File: src/rtl/mmio_uart_transmitter.sv
// Memory-mapped 8N1 UART transmitter: CPU stores feed a TX FIFO that an FSM serialises onto tx.
// Define UART_TX_PARITY_EN to add the CONFIG register and an optional parity bit per frame.
module mmio_uart_transmitter #(
    parameter logic [31:0] BASE_ADDRESS   = 32'hFFFF_0000,
    parameter int unsigned CLOCKS_PER_BIT = 16,
    parameter int unsigned FIFO_DEPTH     = 8
) (
    input  logic        clock,
    input  logic        reset_n,
    input  logic        memory_write_en,
    input  logic [31:0] memory_address,
    input  logic [31:0] memory_write_value,
    output logic [31:0] memory_read_value,
    output logic        select,
    output logic        tx,
    output logic        busy
);
    localparam int unsigned PtrW   = $clog2(FIFO_DEPTH);
    localparam int unsigned CntW   = PtrW + 1;
    localparam int unsigned TimerW = $clog2(CLOCKS_PER_BIT);
    localparam logic [TimerW-1:0] BitReload = TimerW'(CLOCKS_PER_BIT - 1);
    localparam logic [CntW-1:0]   DepthVal  = CntW'(FIFO_DEPTH);

`ifdef UART_TX_PARITY_EN
    typedef enum logic [2:0] {StIdle, StStart, StData, StParity, StStop} state_e;
`else
    typedef enum logic [2:0] {StIdle, StStart, StData, StStop} state_e;
`endif

    // Address decode
    logic [31:0] offset;
    logic [1:0]  reg_index;
    logic        data_write;
    logic        status_write;

    // Out-of-window addresses wrap to large offsets, so one compare covers both bounds.
    assign offset       = memory_address - BASE_ADDRESS;
    assign select       = (offset < 32'd12);
    assign reg_index    = offset[3:2];
    assign data_write   = memory_write_en && select && (reg_index == 2'd0);
    assign status_write = memory_write_en && select && (reg_index == 2'd1);

    logic unused_write_bits;
    assign unused_write_bits = ^memory_write_value[31:8];

    // TX FIFO
    logic [7:0]      fifo_mem [FIFO_DEPTH];
    logic [PtrW-1:0] wr_ptr;
    logic [PtrW-1:0] rd_ptr;
    logic [CntW-1:0] count;
    logic            overflow;
    logic            fifo_full;
    logic            fifo_empty;
    logic            push_accept;
    logic            pop;
    logic [7:0]      fifo_head;

    state_e           state;
    logic [TimerW-1:0] bit_timer;
    logic [2:0]       bit_index;
    logic [7:0]       shifter;

    assign fifo_full   = (count == DepthVal);
    assign fifo_empty  = (count == '0);
    assign fifo_head   = fifo_mem[rd_ptr];
    assign pop         = !fifo_empty &&
                         ((state == StIdle) || ((state == StStop) && (bit_timer == '0)));
    // A pop frees the head slot this cycle, so a push at full can land in it.
    assign push_accept = data_write && (!fifo_full || pop);

    always_ff @(posedge clock) begin
        if (push_accept) begin
            fifo_mem[wr_ptr] <= memory_write_value[7:0];
        end
    end

    always_ff @(posedge clock or negedge reset_n) begin
        if (!reset_n) begin
            wr_ptr   <= '0;
            rd_ptr   <= '0;
            count    <= '0;
            overflow <= 1'b0;
        end else begin
            if (push_accept) begin
                wr_ptr <= wr_ptr + PtrW'(1);
            end
            if (pop) begin
                rd_ptr <= rd_ptr + PtrW'(1);
            end
            if (push_accept && !pop) begin
                count <= count + CntW'(1);
            end else if (!push_accept && pop) begin
                count <= count - CntW'(1);
            end
            if (data_write && !push_accept) begin
                overflow <= 1'b1;
            end else if (status_write && memory_write_value[3]) begin
                overflow <= 1'b0;
            end
        end
    end

`ifdef UART_TX_PARITY_EN
    logic config_write;
    logic parity_enable;
    logic parity_odd;
    logic frame_parity_en;
    logic frame_parity_bit;

    assign config_write = memory_write_en && select && (reg_index == 2'd2);

    always_ff @(posedge clock or negedge reset_n) begin
        if (!reset_n) begin
            parity_enable <= 1'b0;
            parity_odd    <= 1'b0;
        end else if (config_write) begin
            parity_enable <= memory_write_value[0];
            parity_odd    <= memory_write_value[1];
        end
    end
`endif

    // Serialiser FSM; tx and busy are registered alongside the state.
    always_ff @(posedge clock or negedge reset_n) begin
        if (!reset_n) begin
            state     <= StIdle;
            bit_timer <= '0;
            bit_index <= '0;
            shifter   <= '0;
            tx        <= 1'b1;
            busy      <= 1'b0;
`ifdef UART_TX_PARITY_EN
            frame_parity_en  <= 1'b0;
            frame_parity_bit <= 1'b0;
`endif
        end else if (pop) begin
            state     <= StStart;
            bit_timer <= BitReload;
            bit_index <= '0;
            shifter   <= fifo_head;
            tx        <= 1'b0;
            busy      <= 1'b1;
`ifdef UART_TX_PARITY_EN
            // CONFIG is latched per frame so mid-frame writes only affect the next one.
            frame_parity_en  <= parity_enable;
            frame_parity_bit <= (^fifo_head) ^ parity_odd;
`endif
        end else begin
            case (state)
                StIdle: begin
                    tx   <= 1'b1;
                    busy <= 1'b0;
                end
                StStart: begin
                    if (bit_timer == '0) begin
                        state     <= StData;
                        bit_timer <= BitReload;
                        bit_index <= '0;
                        tx        <= shifter[0];
                    end else begin
                        bit_timer <= bit_timer - TimerW'(1);
                    end
                end
                StData: begin
                    if (bit_timer == '0) begin
                        bit_timer <= BitReload;
                        if (bit_index == 3'd7) begin
`ifdef UART_TX_PARITY_EN
                            if (frame_parity_en) begin
                                state <= StParity;
                                tx    <= frame_parity_bit;
                            end else begin
                                state <= StStop;
                                tx    <= 1'b1;
                            end
`else
                            state <= StStop;
                            tx    <= 1'b1;
`endif
                        end else begin
                            bit_index <= bit_index + 3'd1;
                            shifter   <= shifter >> 1;
                            tx        <= shifter[1];
                        end
                    end else begin
                        bit_timer <= bit_timer - TimerW'(1);
                    end
                end
`ifdef UART_TX_PARITY_EN
                StParity: begin
                    if (bit_timer == '0) begin
                        state     <= StStop;
                        bit_timer <= BitReload;
                        tx        <= 1'b1;
                    end else begin
                        bit_timer <= bit_timer - TimerW'(1);
                    end
                end
`endif
                StStop: begin
                    // The non-empty case on the last stop cycle is handled by the pop branch.
                    if (bit_timer == '0) begin
                        state <= StIdle;
                        busy  <= 1'b0;
                        tx    <= 1'b1;
                    end else begin
                        bit_timer <= bit_timer - TimerW'(1);
                    end
                end
                default: begin
                    state <= StIdle;
                    busy  <= 1'b0;
                    tx    <= 1'b1;
                end
            endcase
        end
    end

    // Combinational read-back
    always_comb begin
        memory_read_value = '0;
        if (select) begin
            case (reg_index)
                2'd1: memory_read_value = {16'h0, 8'(count), 4'h0, overflow, busy,
                                           fifo_empty, fifo_full};
`ifdef UART_TX_PARITY_EN
                2'd2: memory_read_value = {30'h0, parity_odd, parity_enable};
`endif
                default: memory_read_value = '0;
            endcase
        end
    end

endmodule
File: config.mk
export PLATFORM = ihp-sg13g2
export DESIGN_NAME = mmio_uart_transmitter
export DESIGN_NICKNAME = d
export VERILOG_FILES = /design/src/rtl/mmio_uart_transmitter.sv
export SDC_FILE = /design/constraint.sdc
export NUM_CORES = 1
export LEC_CHECK = 0
export BUFFER_PORTS_ARGS = -buffer_cell sg13g2_buf_2
export CAP_MARGIN = 20
export CORE_MARGIN = 20
export CORE_UTILIZATION = 40
export DETAILED_ROUTE_END_ITERATION = 10
export PLACE_DENSITY = 0.62
export REMOVE_ABC_BUFFERS = 1
export SLEW_MARGIN = 20
export SYNTH_ARGS = -nofsm -noshare
export SYNTH_HDL_FRONTEND = slang
export SYNTH_SLANG_ARGS = --single-unit
export TNS_END_PERCENT = 1
File: constraint.sdc
create_clock -name clock -period 2.8 [get_ports clock]
set_clock_uncertainty 0.15 [all_clocks]
set_input_delay 0.28 -clock clock [delete_from_list [all_inputs] [get_ports clock]]
set_output_delay 0.28 -clock clock [all_outputs]
set_load 0.02 [all_outputs]
# Yosys cells after proc, flatten, opt, wreduce, memory -nomap -nowiden
# Memories as Yosys holds them, arrays and structs flattened.
# Cells that the tools add are included.
classes:
  n_lt_le_gt_ge: 1
  n_bitwise: 0
  n_div: 0
  mul: 0
  reduce_logical: 33
  shifts: 0
  n_addsub: 7
  eq_ne: 15
  n_mux: 35
ops:
  columns: ["operator", "count"]
  rows:
  - ["32-bit by 4-bit less-than comparator with 1-bit output (second input constant)", 1]
  - ["8-bit 2-to-1 mux", 4]
  - ["32-bit subtractor (second input constant)", 1]
  - ["12-bit 2-to-1 mux", 2]
  - ["3-bit 2-to-1 mux", 8]
  - ["4-bit 2-to-1 mux", 5]
  - ["3-bit != test (second input constant)", 5]
  - ["3-bit one-hot mux with 4 select lines", 1]
  - ["1-bit 2-to-1 mux", 11]
  - ["1-bit logical AND", 10]
  - ["3-bit by 1-bit adder with 3-bit output (second input constant)", 3]
  - ["4-bit logical NOT", 2]
  - ["4-bit one-hot mux with 2 select lines", 1]
  - ["2-bit nonzero test", 4]
  - ["4-bit by 1-bit subtractor with 4-bit output (second input constant)", 2]
  - ["3-bit by 2-bit == test with 1-bit output (second input constant)", 2]
  - ["3-bit one-hot mux with 2 select lines", 1]
  - ["3-bit AND reduction", 2]
  - ["3-bit nonzero test", 2]
  - ["5-bit AND reduction", 1]
  - ["4-bit by 1-bit adder with 4-bit output (second input constant)", 1]
  - ["4-bit == test (second input constant)", 1]
  - ["1-bit logical NOT", 4]
  - ["2-bit != test (second input constant)", 2]
  - ["other kinds (13)", 15]
totals:
  romBits: 0
  out_inout_bits: 35
  latch_bits: 0
  ff_bits: 31
  mem_bits_rw: 64
  wordCells: 102
  in_bits: 67
  n_memories: 1
memory_table:
  columns: ["name", "words", "width", "read_ports", "rd_ports_with_merged_regs", "wr", "line_no", "text"]
  rows:
  - ["fifo_mem", 8, 8, 1, 0, 1, "47", "logic [7:0] fifo_mem [FIFO_DEPTH];"]

# Depth between registers and ports, before layout
# Gate-level depths: netlist of the first run.
depth:
  ltp_word: 10
  ltp_mapped: 10

# Worst setup path after synthesis of the first run
# No wires, ideal clock.
synth_path:
  path_type: "input to register"
  startpoint: "input memory_address[9]"
  endpoint: "memory fifo_mem[2][3]"
  setup_time_ns: 0.122
  path_buffers: 3
  stages: 10
  arrival_time_ns: 1.428
  slack_ns: 1.100
  path_cell_list: "nand2b_1 > or4_1 > or4_1 > buf_4 > inv_4 > nand3_1 > buf_4 > nor4_2 > buf_4 > mux2_1"
synth_between:
  elab_chain_cells: 7
synth_rtl:
  columns: ["element", "line_no", "text"]
  rows:
  - ["from (decl)", "11", "input logic [31:0] memory_address,"]
  - ["32-bit subtractor", "37", "assign offset = memory_address - BASE_ADDRESS;"]
  - ["32-bit by 4-bit less-than comparator with 1-bit output", "38", "assign select = (offset < 32'd12);"]
  - ["named net select", "14", "output logic select,"]
  - ["1-bit logical AND (2 in series)", "40", "assign data_write = memory_write_en && select && (reg_index == 2'd0);"]
  - ["1-bit logical AND", "69", "assign push_accept = data_write && (!fifo_full || pop);"]
  - ["1-bit 2-to-1 mux", "72", "if (push_accept) begin"]
  - ["1-bit 2-to-1 mux (implied by the code)", "73", "fifo_mem[wr_ptr] <= memory_write_value[7:0];"]
  - ["to (decl)", "47", null]
# The timed path passes the listed nets, and every way through them passes these cells.

# Worst setup path after layout of the first run
layout_path:
  startpoint: "register bit_timer[0]"
  endpoint: "memory fifo_mem[6][0]"
layout_between:
  elab_chain_cells: 8
layout_rtl:
  columns: ["element", "line_no", "text"]
  rows:
  - ["from (decl)", "59", "logic [TimerW-1:0] bit_timer;"]
  - ["from (signal assigned)", "138", "bit_timer <= BitReload;"]
  - ["from (signal assigned)", "157", "bit_timer <= BitReload;"]
  - ["from (signal assigned)", "161", "bit_timer <= bit_timer - TimerW'(1);"]
  - ["4-bit logical NOT", "67", "((state == StIdle) || ((state == StStop) && (bit_timer == '0)));"]
  - ["1-bit logical AND", "67", null]
  - ["1-bit logical OR", "67", null]
  - ["1-bit logical AND", "66", "assign pop = !fifo_empty &&"]
  - ["1-bit logical OR", "69", null]
  - ["1-bit logical AND", "69", null]
  - ["1-bit 2-to-1 mux", "72", null]
  - ["1-bit 2-to-1 mux (implied by the code)", "73", null]
# No other way between the ends.

==> run metrics, run 1 <==
IO Port Bufs=51; CP arrival=2070 ps; Worst IR Drop VDD=0.002403 V; drt via density=5.959; clock share of power=40.5%; largest cells by area after synthesis=dfrbpq_1 51%, mux2_1 15%, mux4_1 6.8%; Post-Syn Area=0.008998 mm^2; Final setup viols=0; Setup crit end kind=flop; initial antenna violation count=0; Buf/Inv on CP=1; setup bufs post-CTS=0; top layer reached by signal wires=Metal4; DRC errors left=0; WL final=15.74 mm; Post-Syn Instances=442; fmax=489.3 MHz; Mean Syn Cell Area=20.36 um^2; HP Class=primary input to async pin; # Taps=0; Leakage=757.5 nW; worst slew pin tran=381.7 ps; worst r2r src=bit_timer[0]$_DFFE_PN0P_; r2r setup slk=760 ps; # clock sinks=94; CP Launch Type=flop; Pwr Total=3.120 mW; final hold viol count=0; buffer depth of the longest clock path=2; H-Tree Depth=4; width of the die=190.0 um; core outline area=0.02151 mm^2; Unique masters post-synth=34; clock tree root driver cell=buf_8; Top cell by count, worst path=nor4_2; DR WL Metal3=6.801 mm; drt pass-1 iters=4; Seq pwr share=57.5%; WL/cell=28.11 um; switching portion of total power=14.47%; proportion of layout cells with a drive suffix above 1=14.29%; max-fanout violation count=1; cts repair resizes=0; post-synthesis sequential area ratio=51.18%; Total GRT Usage=5.993%; hold buffers post-CTS=0; Synth Register Bits=94; Internal=2.667 mW; WP depth=7; Metal2 WL=8.740 mm; DR WL Metal4=199 um; DRT iter0 DRCs=196; Rows=38; vias in the first global route=3,538; Net Switching=0.4515 mW; post-synth top area share=51.18%; CP Data Required Time=2830 ps; Die ar.=0.03609 mm^2; RSZ-0062 raised after global routing=false; slew margin rel.=84.78%; Final nets=627; clock slew at reported path FFs=30 ps; DP Wirelength=11.73 mm; IO Pins=102; worst reg-to-reg path cell count=7; cell taking the most area after synthesis=dfrbpq_1; Ys Warns=1; Final GP Congestion=0.5408; PD cells=298.9 mW/mm^2; max-slew violation count=0; slowest cell delay on critical path=340 ps; Fill cells=1,191; crit-path cells=nor4_2 -> a21oi_1 -> nand2b_1 -> nand3_1 -> nor4_2 -> buf_1 -> mux2_1; failing checks=max-fanout violations; Comb pwr share=2.0%; Crit path max-delay family=simple AND/OR/NAND/NOR gates; Reg2Reg Capture Point=fifo_mem[6][0]$_DFFE_PP_; starting density of the core=41.83%; critical path type=flop to flop; largest net degree at the start of global routing=17; max-cap violations=0; number of diodes=0; largest fanout on the critical path=8; outcome=finished with violations; CTS buffer count=17; Routed Antenna Nets=0; via count=3,337; setup TNS=0 ps; worst skew pair latency=300 ps; TritonCTS clock tree=done; Critical-path top delay cell=nand3_1; final period utilization=72.99%; P&R area growth vs syn=16.01%; GRT overflow=0; Vert. Die Dim=190.0 um; Final min period=2044 ps; first-pass GRT wire length=24.38 mm
## worst max-delay path by stage
stage               slack [ps]                startpoint                        to
finish                     760  bit_timer[0]$_DFFE_PN0P_  fifo_mem[6][0]$_DFFE_PP_
global route               570  bit_timer[0]$_DFFE_PN0P_  fifo_mem[6][7]$_DFFE_PP_
CTS                        710  bit_timer[0]$_DFFE_PN0P_  fifo_mem[6][7]$_DFFE_PP_
detailed placement         480         memory_address[9]  fifo_mem[6][7]$_DFFE_PP_
global placement           520         memory_address[9]  fifo_mem[6][5]$_DFFE_PP_
floorplan                  700  bit_timer[0]$_DFFE_PN0P_  fifo_mem[2][0]$_DFFE_PP_
## through the flow
step | hold slack [ps] | instances | setup slack [ps] | utilization, % | cell area [um^2]
6_report | 48.83 | 560 | 756.2 | 48.52 | 10440
5_1_grt | 27.95 | 560 | 566.8 | 48.52 | 10440
2_1_floorplan | 131.7 | 465 | 702.4 | - | 9030
4_1_cts | 39.08 | 560 | 709.4 | 48.52 | 10440
3_5_place_dp | 147.9 | 541 | 484.3 | 44.99 | 9678
3_3_place_gp | 142.6 | 541 | 520.6 | 44.99 | 9678
## power by group through the flow
stage                     clock [mW]  sequential [mW]  combinational (mW)
after global routing            1.33             1.79              0.0720
final                           1.26             1.79              0.0638
after floorplan                    0             1.81              0.0253
after CTS                       1.28             1.79              0.0603
after detailed placement           0             1.81              0.0602
after global placement             0             1.81              0.0586
## cell usage after synthesis
cell	count
a21o_1	4
a21o_2	1
a21oi_1	22
a221oi_1	1
a22oi_1	5
and2_1	13
and3_1	1
and4_1	2
buf_1	43
buf_2	7
buf_4	10
buf_8	3
dfrbpq_1	94
inv_1	14
inv_4	1
mux2_1	75
mux4_1	16
nand2_1	17
nand2b_1	8
nand3_1	12
nand4_1	5
nor2_1	25
nor2_2	1
nor2b_1	11
nor3_1	7
nor3_2	3
nor4_1	5
nor4_2	4
o21ai_1	19
or3_1	1
or4_1	2
tiehi	1
tielo	1
xnor2_1	8
## kinds of logic (layout without fill, tap and decap cells)
| logic type | count (synthesis) | count (layout) | share of synthesized area (%) |
|---|---|---|---|
| mux | 91 | 91 | 21.90 |
| flops | 94 | 94 | 51.18 |
| xor+xnor | 8 | 8 | 1.291 |
| other cells | 2 | 88 | 0.1613 |
| simple gates | 117 | 117 | 12.30 |
| buf+inv | 78 | 110 | 7.542 |
| compound gates | 52 | 52 | 5.624 |
## layout make-up
| cell class | count | area (um^2) | area share, % |
|---|---|---|---|
| sequential | 94 | 4605 | 44.12 |
| multi-input combinational | 268 | 3700 | 35.44 |
| clock buffer | 17 | 749.3 | 7.179 |
| timing repair buffer | 76 | 647.7 | 6.205 |
| tie | 88 | 638.7 | 6.119 |
| inverter | 15 | 87.09 | 0.8344 |
| clock inverter | 2 | 10.89 | 0.1043 |
## worst reg2reg max path, delay by kind of cell (launching register included)
family                 cells  stage delay [ps]
AOI/OAI and AO/OA          1              180
buffers and inverters      1              330
DFF                        1              240
muxes                      1              230
and+or+nand+nor            4              800
## metal layers
metal,vias to the layer above,global-route usage (%)
Metal1,1762,-
Metal2,1536,15.23
Metal3,39,9.405
Metal4,0,0
Metal5,-,0
## cells in the final DEF (no fill, tap or decap), drive strengths merged, types with 5 or more instances in the layout
cell | netlist | routed
inv | 15 | 17
a22oi | 5 | 5
nor2b | 11 | 11
tielo | 1 | 24
dfrbpq | 94 | 94
nand2 | 17 | 17
and2 | 13 | 13
nand2b | 8 | 8
o21ai | 19 | 19
buf | 63 | 93
mux4 | 16 | 16
tiehi | 1 | 64
nand4 | 5 | 5
nor3 | 10 | 10
nand3 | 12 | 12
a21o | 5 | 5
xnor2 | 8 | 8
mux2 | 75 | 75
nor2 | 26 | 26
nor4 | 9 | 9
a21oi | 22 | 22
## sequential cells by signal (all words and copies together) (netlist names)
name and cells:
state 2, shifter 8, wr_ptr 3, rd_ptr 3
tx 1, busy 1, bit_index 3, count 4
overflow 1, fifo_mem 64, bit_timer 4
(Power assumes the default switching activity.)
==> run 2: changes to the inputs <==
--- a/config.mk
+++ b/config.mk
@@ -5,12 +5,13 @@
 export SDC_FILE = /design/constraint.sdc
 export NUM_CORES = 1
 export LEC_CHECK = 0
+export ABC_AREA = 1
 export BUFFER_PORTS_ARGS = -buffer_cell sg13g2_buf_2
 export CAP_MARGIN = 20
 export CORE_MARGIN = 20
 export CORE_UTILIZATION = 40
 export DETAILED_ROUTE_END_ITERATION = 10
-export PLACE_DENSITY = 0.62
+export PLACE_DENSITY = 0.65
 export REMOVE_ABC_BUFFERS = 1
 export SLEW_MARGIN = 20
 export SYNTH_ARGS = -nofsm -noshare
==> constraint.sdc (replaced) <==
create_clock -name clock -period 1.8 [get_ports clock]
set_clock_uncertainty 0.15 [all_clocks]
set_input_delay 0.18 -clock clock [delete_from_list [all_inputs] [get_ports clock]]
set_output_delay 0.18 -clock clock [all_outputs]
set_load 0.02 [all_outputs]
==> run metrics, run 2 <==
most numerous cell in the Yosys netlist=nand2_1 (was dfrbpq_1); IO Pins=102 (unchanged); final period utilization=96.28% (was 72.99%); largest net degree at the start of global routing=17 (unchanged); Top cell by count, worst path=nand2_2 (was nor4_2); max-fanout violation count=1 (unchanged); Worst IR Drop VDD=0.01610 V (was 0.002403 V); leading register cell type out of synthesis=dfrbpq_1 (unchanged); buffer depth of the longest clock path=2 (unchanged); Final setup viols=0 (unchanged); via count=4,244 (was 3,337); crit-path cells=nand2b_2 -> nor2_2 -> nand2_2 -> nand2_2 -> nand2_2 -> nand2b_2 -> nand2_2 -> nor2_2 -> nand3_1 -> buf_8 -> o21ai_1 (was nor4_2 -> a21oi_1 -> nand2b_1 -> nand3_1 -> nor4_2 -> buf_1 -> mux2_1); max-slew violation count=0 (unchanged); core outline area=0.02208 mm^2 (was 0.02151 mm^2); worst slew pin tran=301.0 ps (was 381.7 ps); post-layout util=49.37% (was 48.52%); drt pass-1 iters=4 (unchanged); max-cap violations=0 (unchanged); TritonCTS clock tree=done (unchanged); Post-Syn Area=0.009047 mm^2 (was 0.008998 mm^2); initial antenna violation count=0 (unchanged); CTS buffer count=17 (unchanged); Mean Syn Cell Area=14.73 um^2 (was 20.36 um^2); WL final=17.38 mm (was 15.74 mm); critical path type=flop to flop (unchanged); cell taking the most area after synthesis=dfrbpq_1 (unchanged); DRT iter0 DRCs=221 (was 196); Final nets=836 (was 627); Unique masters post-synth=30 (was 34); PD cells=445.4 mW/mm^2 (was 298.9 mW/mm^2); WL/cell=22.61 um (was 28.11 um); largest fanout on the critical path=6 (was 8); CP arrival=1750 ps (was 2070 ps); slowest cell delay on critical path=280 ps (was 340 ps); number of diodes=0 (unchanged); most common cell after layout, fill and taps aside=nand2_1 (was dfrbpq_1); final hold viol count=0 (unchanged); CP Data Required Time=1810 ps (was 2830 ps); H-Tree Depth=4 (unchanged); CP Launch Type=flop (unchanged); Leakage=745.8 nW (was 757.5 nW); DP Wirelength=13.56 mm (was 11.73 mm); Fill cells=1,333 (was 1,191); proportion of layout cells with a drive suffix above 1=15.73% (was 14.29%); Top Registers=fifo_mem x64, shifter x8 (unchanged); outcome=finished with violations (unchanged); vias in the first global route=4,408 (was 3,538); failing checks=max-fanout violations (unchanged); Setup crit end kind=flop (unchanged); Total GRT Usage=6.636% (was 5.993%); IO Port Bufs=51 (unchanged); starting density of the core=40.98% (was 41.83%); Layout Cells excl Fill=769 (was 560); width of the die=190.4 um (was 190.0 um); GRT overflow=0 (unchanged); slew margin rel.=88.00% (was 84.78%); Die ar.=0.03625 mm^2 (was 0.03609 mm^2); Rows=39 (was 38); RSZ-0062 raised after global routing=true (was false); post-synth top area share=50.90% (was 51.18%); Biggest register=fifo_mem (unchanged); Critical-path top delay cell=nand3_1 (unchanged); commonest cells in the netlist=109 x nand2_1, 101 x o21ai_1, 94 x dfrbpq_1 (was 94 x dfrbpq_1, 75 x mux2_1, 43 x buf_1); Post-Syn Instances=614 (was 442); clock tree root driver cell=buf_8 (unchanged); fmax=577.0 MHz (was 489.3 MHz); Final min period=1733 ps (was 2044 ps); commonest cells after routing, fill and taps aside=109 x nand2_1, 101 x o21ai_1, 92 x dfrbpq_1, 64 x tiehi, 60 x buf_2 (was 94 x dfrbpq_1, 75 x mux2_1, 64 x tiehi, 53 x buf_2, 25 x nor2_1); HP Class=primary input to flop (was primary input to async pin); max reg flops=64 (unchanged); Pwr Total=4.854 mW (was 3.120 mW); DP Cell Count=744 (was 541); Ys Warns=1 (unchanged); # clock sinks=94 (unchanged); drt via density=5.519 (was 5.959); first-pass GRT wire length=27.83 mm (was 24.38 mm); Synth Register Bits=94 (unchanged); clock slew at reported path FFs=30 ps (about the same); # Taps=0 (unchanged); DRC errors left=0 (unchanged); worst skew pair latency=300 ps (about the same); post-synthesis sequential area ratio=50.90% (was 51.18%); largest cells by area after synthesis=dfrbpq_1 51%, o21ai_1 10%, nand2_1 8.7% (was dfrbpq_1 51%, mux2_1 15%, mux4_1 6.8%); Routed Antenna Nets=0 (unchanged); Final GP Congestion=0.5204 (was 0.5408); P&R area growth vs syn=20.48% (was 16.01%); setup TNS=0 ps (unchanged); Vert. Die Dim=190.4 um (was 190.0 um)
## run 2: report_power, final
group / internal (mW) / switching [mW]
registers: 2.79 / 0.000000000727
clock network: 1.33 / 0.610
logic: 0.0355 / 0.0823
## run 2: what timing repair did
action	4_1_cts	5_1_grt
pin swaps	0	1
gates resized for setup	0	6
setup buffers	2	1
hold endpoints to repair	4	0
hold buffers	3	0
endpoints found under the setup margin	1	29
## run 2: worst paths after layout
path,startpoint,endpoint,slack [ps],cells past startpoint
max in group asynchronous,reset_n,bit_index[1]$_DFFE_PN0P_,730,4
max reg2reg,bit_timer[1]$_DFFE_PN0P_,fifo_mem[1][0]$_DFFE_PP_,70,11
min in group asynchronous,reset_n,count[0]$_DFFE_PN0P_,310,2
max,bit_timer[1]$_DFFE_PN0P_,fifo_mem[1][0]$_DFFE_PP_,70,11
min reg2reg,fifo_mem[0][6]$_DFFE_PP_,fifo_mem[0][6]$_DFFE_PP_,130,2
min,memory_write_value[1],fifo_mem[1][1]$_DFFE_PP_,50,3
## run 2: cell type report
| cell class | count | area [um^2] | share of cell area, % |
|---|---|---|---|
| flip-flops and latches | 94 | 4609 | 42.28 |
| tie cells | 88 | 638.7 | 5.860 |
| repair buffers | 102 | 938.0 | 8.607 |
| clock buffers | 17 | 749.3 | 6.875 |
| clock inverters | 2 | 10.89 | 0.09988 |
| inverters | 50 | 290.3 | 2.664 |
| multi-input cells | 416 | 3663 | 33.61 |
## run 2: logic make-up after synthesis
kind of cell | synth area share, %
XOR/XNOR | 1.284
multiplexers | 0.2006
flip-flops | 50.90
AND/OR/NAND/NOR | 24.85
buffers and inverters | 8.444
other | 0.1605
AO/OA/AOI/OAI | 14.16
## run 2: per-layer routing
layer	global-route usage, %	share of wire (%)	wire [um]
Metal2	16.82	55	9486
Metal3	10.45	43	7409
Metal4	0	2.8	480
Metal5	0	0.040	7
## run 2: critical path: cells and delay by family (launching register included)
kind            cells  cell delay [ps]
flops               1              190
compound gates      1              100
buf+inv             1              170
simple gates        9              980
## run 2: per-stage QoR
stage                     hold slack, ps  worst slack, ps  area [um^2]
after floorplan                    115.7            153.9         9194
after global placement             125.8            36.88        10040
after detailed placement           128.9           -18.22        10040
after CTS                          48.37            31.50        10870
after global routing               47.69           -100.9        10900
final                              49.16            67.04        10900
==> run 3: changes to the inputs <==
--- a/config.mk
+++ b/config.mk
@@ -13,6 +13,7 @@
 export DETAILED_ROUTE_END_ITERATION = 10
 export PLACE_DENSITY = 0.65
 export REMOVE_ABC_BUFFERS = 1
+export SETUP_SLACK_MARGIN = 0.5
 export SLEW_MARGIN = 20
 export SYNTH_ARGS = -nofsm -noshare
 export SYNTH_HDL_FRONTEND = slang
==> run metrics, run 3 (synthesis gave the netlist of run 2 again) <==
core outline area=0.02208 mm^2 (unchanged); final hold viol count=0 (unchanged); WL final=17.95 mm (was 17.38 mm); worst r2r src=bit_timer[1]$_DFFE_PN0P_ (unchanged); max-fanout violation count=1 (unchanged); most common cell after layout, fill and taps aside=nand2_1 (unchanged); first-pass GRT wire length=28.53 mm (was 27.83 mm); width of the die=190.4 um (unchanged); # Taps=0 (unchanged); largest fanout on the critical path=4 (was 6); CP Data Required Time=1810 ps (about the same); DP Wirelength=13.56 mm (unchanged); starting density of the core=40.98% (unchanged); # clock sinks=94 (unchanged); worst reg-to-reg path cell count=12 (was 11); worst skew pair latency=300 ps (about the same); via count=4,385 (was 4,244); clock tree root driver cell=buf_8 (unchanged); Worst IR Drop VDD=0.01017 V (was 0.01610 V); Final nets=860 (was 836); DR WL Metal3=7.578 mm (was 7.409 mm); worst slew pin tran=213.8 ps (was 301.0 ps); fmax=628.6 MHz (was 577.0 MHz); DP Cell Count=744 (unchanged); critical path type=flop to flop (unchanged); Die ar.=0.03625 mm^2 (unchanged); Vert. Die Dim=190.4 um (unchanged); Biggest register=fifo_mem (unchanged); GRT overflow=0 (unchanged); proportion of layout cells with a drive suffix above 1=17.78% (was 15.73%); max-slew violation count=0 (unchanged); Hold Startpoint=memory_write_value[1] (unchanged); DRT iter0 DRCs=197 (was 221); CTS buffer count=17 (unchanged); IO Pins=102 (unchanged); Placed Area=0.01004 mm^2 (unchanged); setup TNS=0 ps (unchanged); vias in the first global route=4,497 (was 4,408); initial antenna violation count=0 (unchanged); TritonCTS clock tree=done (unchanged); WL/cell=22.63 um (was 22.61 um); number of diodes=0 (unchanged); Metal2 WL=9.650 mm (was 9.486 mm); largest net degree at the start of global routing=17 (unchanged); max reg flops=64 (unchanged); Leakage=733.4 nW (was 745.8 nW); fin area=0.01115 mm^2 (was 0.01090 mm^2); Final min period=1591 ps (was 1733 ps); Total GRT Usage=6.792% (was 6.636%); hold depth=3 (unchanged); Final setup viols=0 (unchanged); DR WL Metal4=716 um (was 480 um); outcome=finished with violations (unchanged); Final GP Congestion=0.5204 (unchanged); CP Launch Type=flop (unchanged); Routed Antenna Nets=0 (unchanged); drt pass-1 iters=4 (unchanged); CP arrival=1600 ps (was 1750 ps); DRC errors left=0 (unchanged); drt via density=5.530 (was 5.519); RSZ-0062 raised after global routing=true (unchanged); Top Registers=fifo_mem x64, shifter x8 (unchanged); Setup crit end kind=flop (unchanged); H-Tree Depth=4 (unchanged); Rows=39 (unchanged); failing checks=max-fanout violations (unchanged); slew margin rel.=91.47% (was 88.00%); max-cap violations=0 (unchanged); commonest cells after routing, fill and taps aside=108 x nand2_1, 101 x o21ai_1, 90 x dfrbpq_1, 67 x buf_2, 64 x tiehi (was 109 x nand2_1, 101 x o21ai_1, 92 x dfrbpq_1, 64 x tiehi, 60 x buf_2); clock slew at reported path FFs=30 ps (about the same); PD cells=435.4 mW/mm^2 (was 445.4 mW/mm^2); IO Port Bufs=51 (unchanged); HP Class=primary input to flop (unchanged); Layout Cells excl Fill=793 (was 769); buffer depth of the longest clock path=2 (unchanged); P&R area growth vs syn=23.27% (was 20.48%); CP Launch Point=bit_timer[1]$_DFFE_PN0P_ (unchanged); final period utilization=88.37% (was 96.28%)
run 3: what timing repair did:
item | CTS | global route
setup buffers | 21 | 6
hold buffers | 3 | 0
pin swaps | 7 | 7
gates resized for setup | 14 | 10
gates cloned | 0 | 0
setup endpoints to repair | 95 | 101
endpoints found under the hold margin | 4 | 0
run 3: per-stage QoR:
stage	power [mW]	worst slack (ps)	util (%)	hold slack (ps)
after floorplan	2.874	153.9	-	115.7
after global placement	2.924	36.88	45.46	125.8
after detailed placement	2.926	-18.22	45.46	128.9
after CTS	4.886	255.3	50.16	48.20
after global routing	4.973	94.61	50.51	58.33
final	4.856	209.3	50.51	58.94
run 3: cell type report:
cell class | count | area [um^2]
flip-flops and latches | 94 | 4612
fillers | 1317 | 10930
inverters | 50 | 292.1
repair buffers | 126 | 1168
clock inverters | 2 | 10.89
clock buffers | 17 | 749.3
multi-input cells | 416 | 3680
tie cells | 88 | 638.7
run 3: layer usage:
layer	track usage [%]	vias up	share of wire (%)
Metal4	0.06184	0	4.0
Metal5	0	-	0
Metal3	10.58	100	42
Metal1	-	2322	-
Metal2	17.30	1963	54
run 3: final timing paths:
| path | end | slack (ps) |
|---|---|---|
| worst min register to register | fifo_mem[0][6]$_DFFE_PP_ | 130 |
| worst max register to register | count[2]$_DFFE_PN0P_ | 210 |
| worst max-delay path | count[2]$_DFFE_PN0P_ | 210 |
| max in group asynchronous | bit_index[1]$_DFFE_PN0P_ | 720 |
| worst min-delay path | fifo_mem[1][1]$_DFFE_PP_ | 60 |
| min in group asynchronous | count[0]$_DFFE_PN0P_ | 310 |
run 3: power by group:
part | total, mW | internal (mW) | switching, mW
Sequential | 2.79 | 2.79 | 0.000000000674
Combinational | 0.118 | 0.0355 | 0.0827
Clock | 1.94 | 1.33 | 0.611
run 3: critical path, stage by stage, from the launching register on:
cell      delay [ps]
dfrbpq_2         180
nand2b_2         110
nor2_2            70
nand2_2           80
nand2_2           60
nand2_2           70
nand2b_2          80
buf_2             90
nand4_1          180
a21oi_2          120
buf_2            100
xnor2_1           60
o21ai_1          100
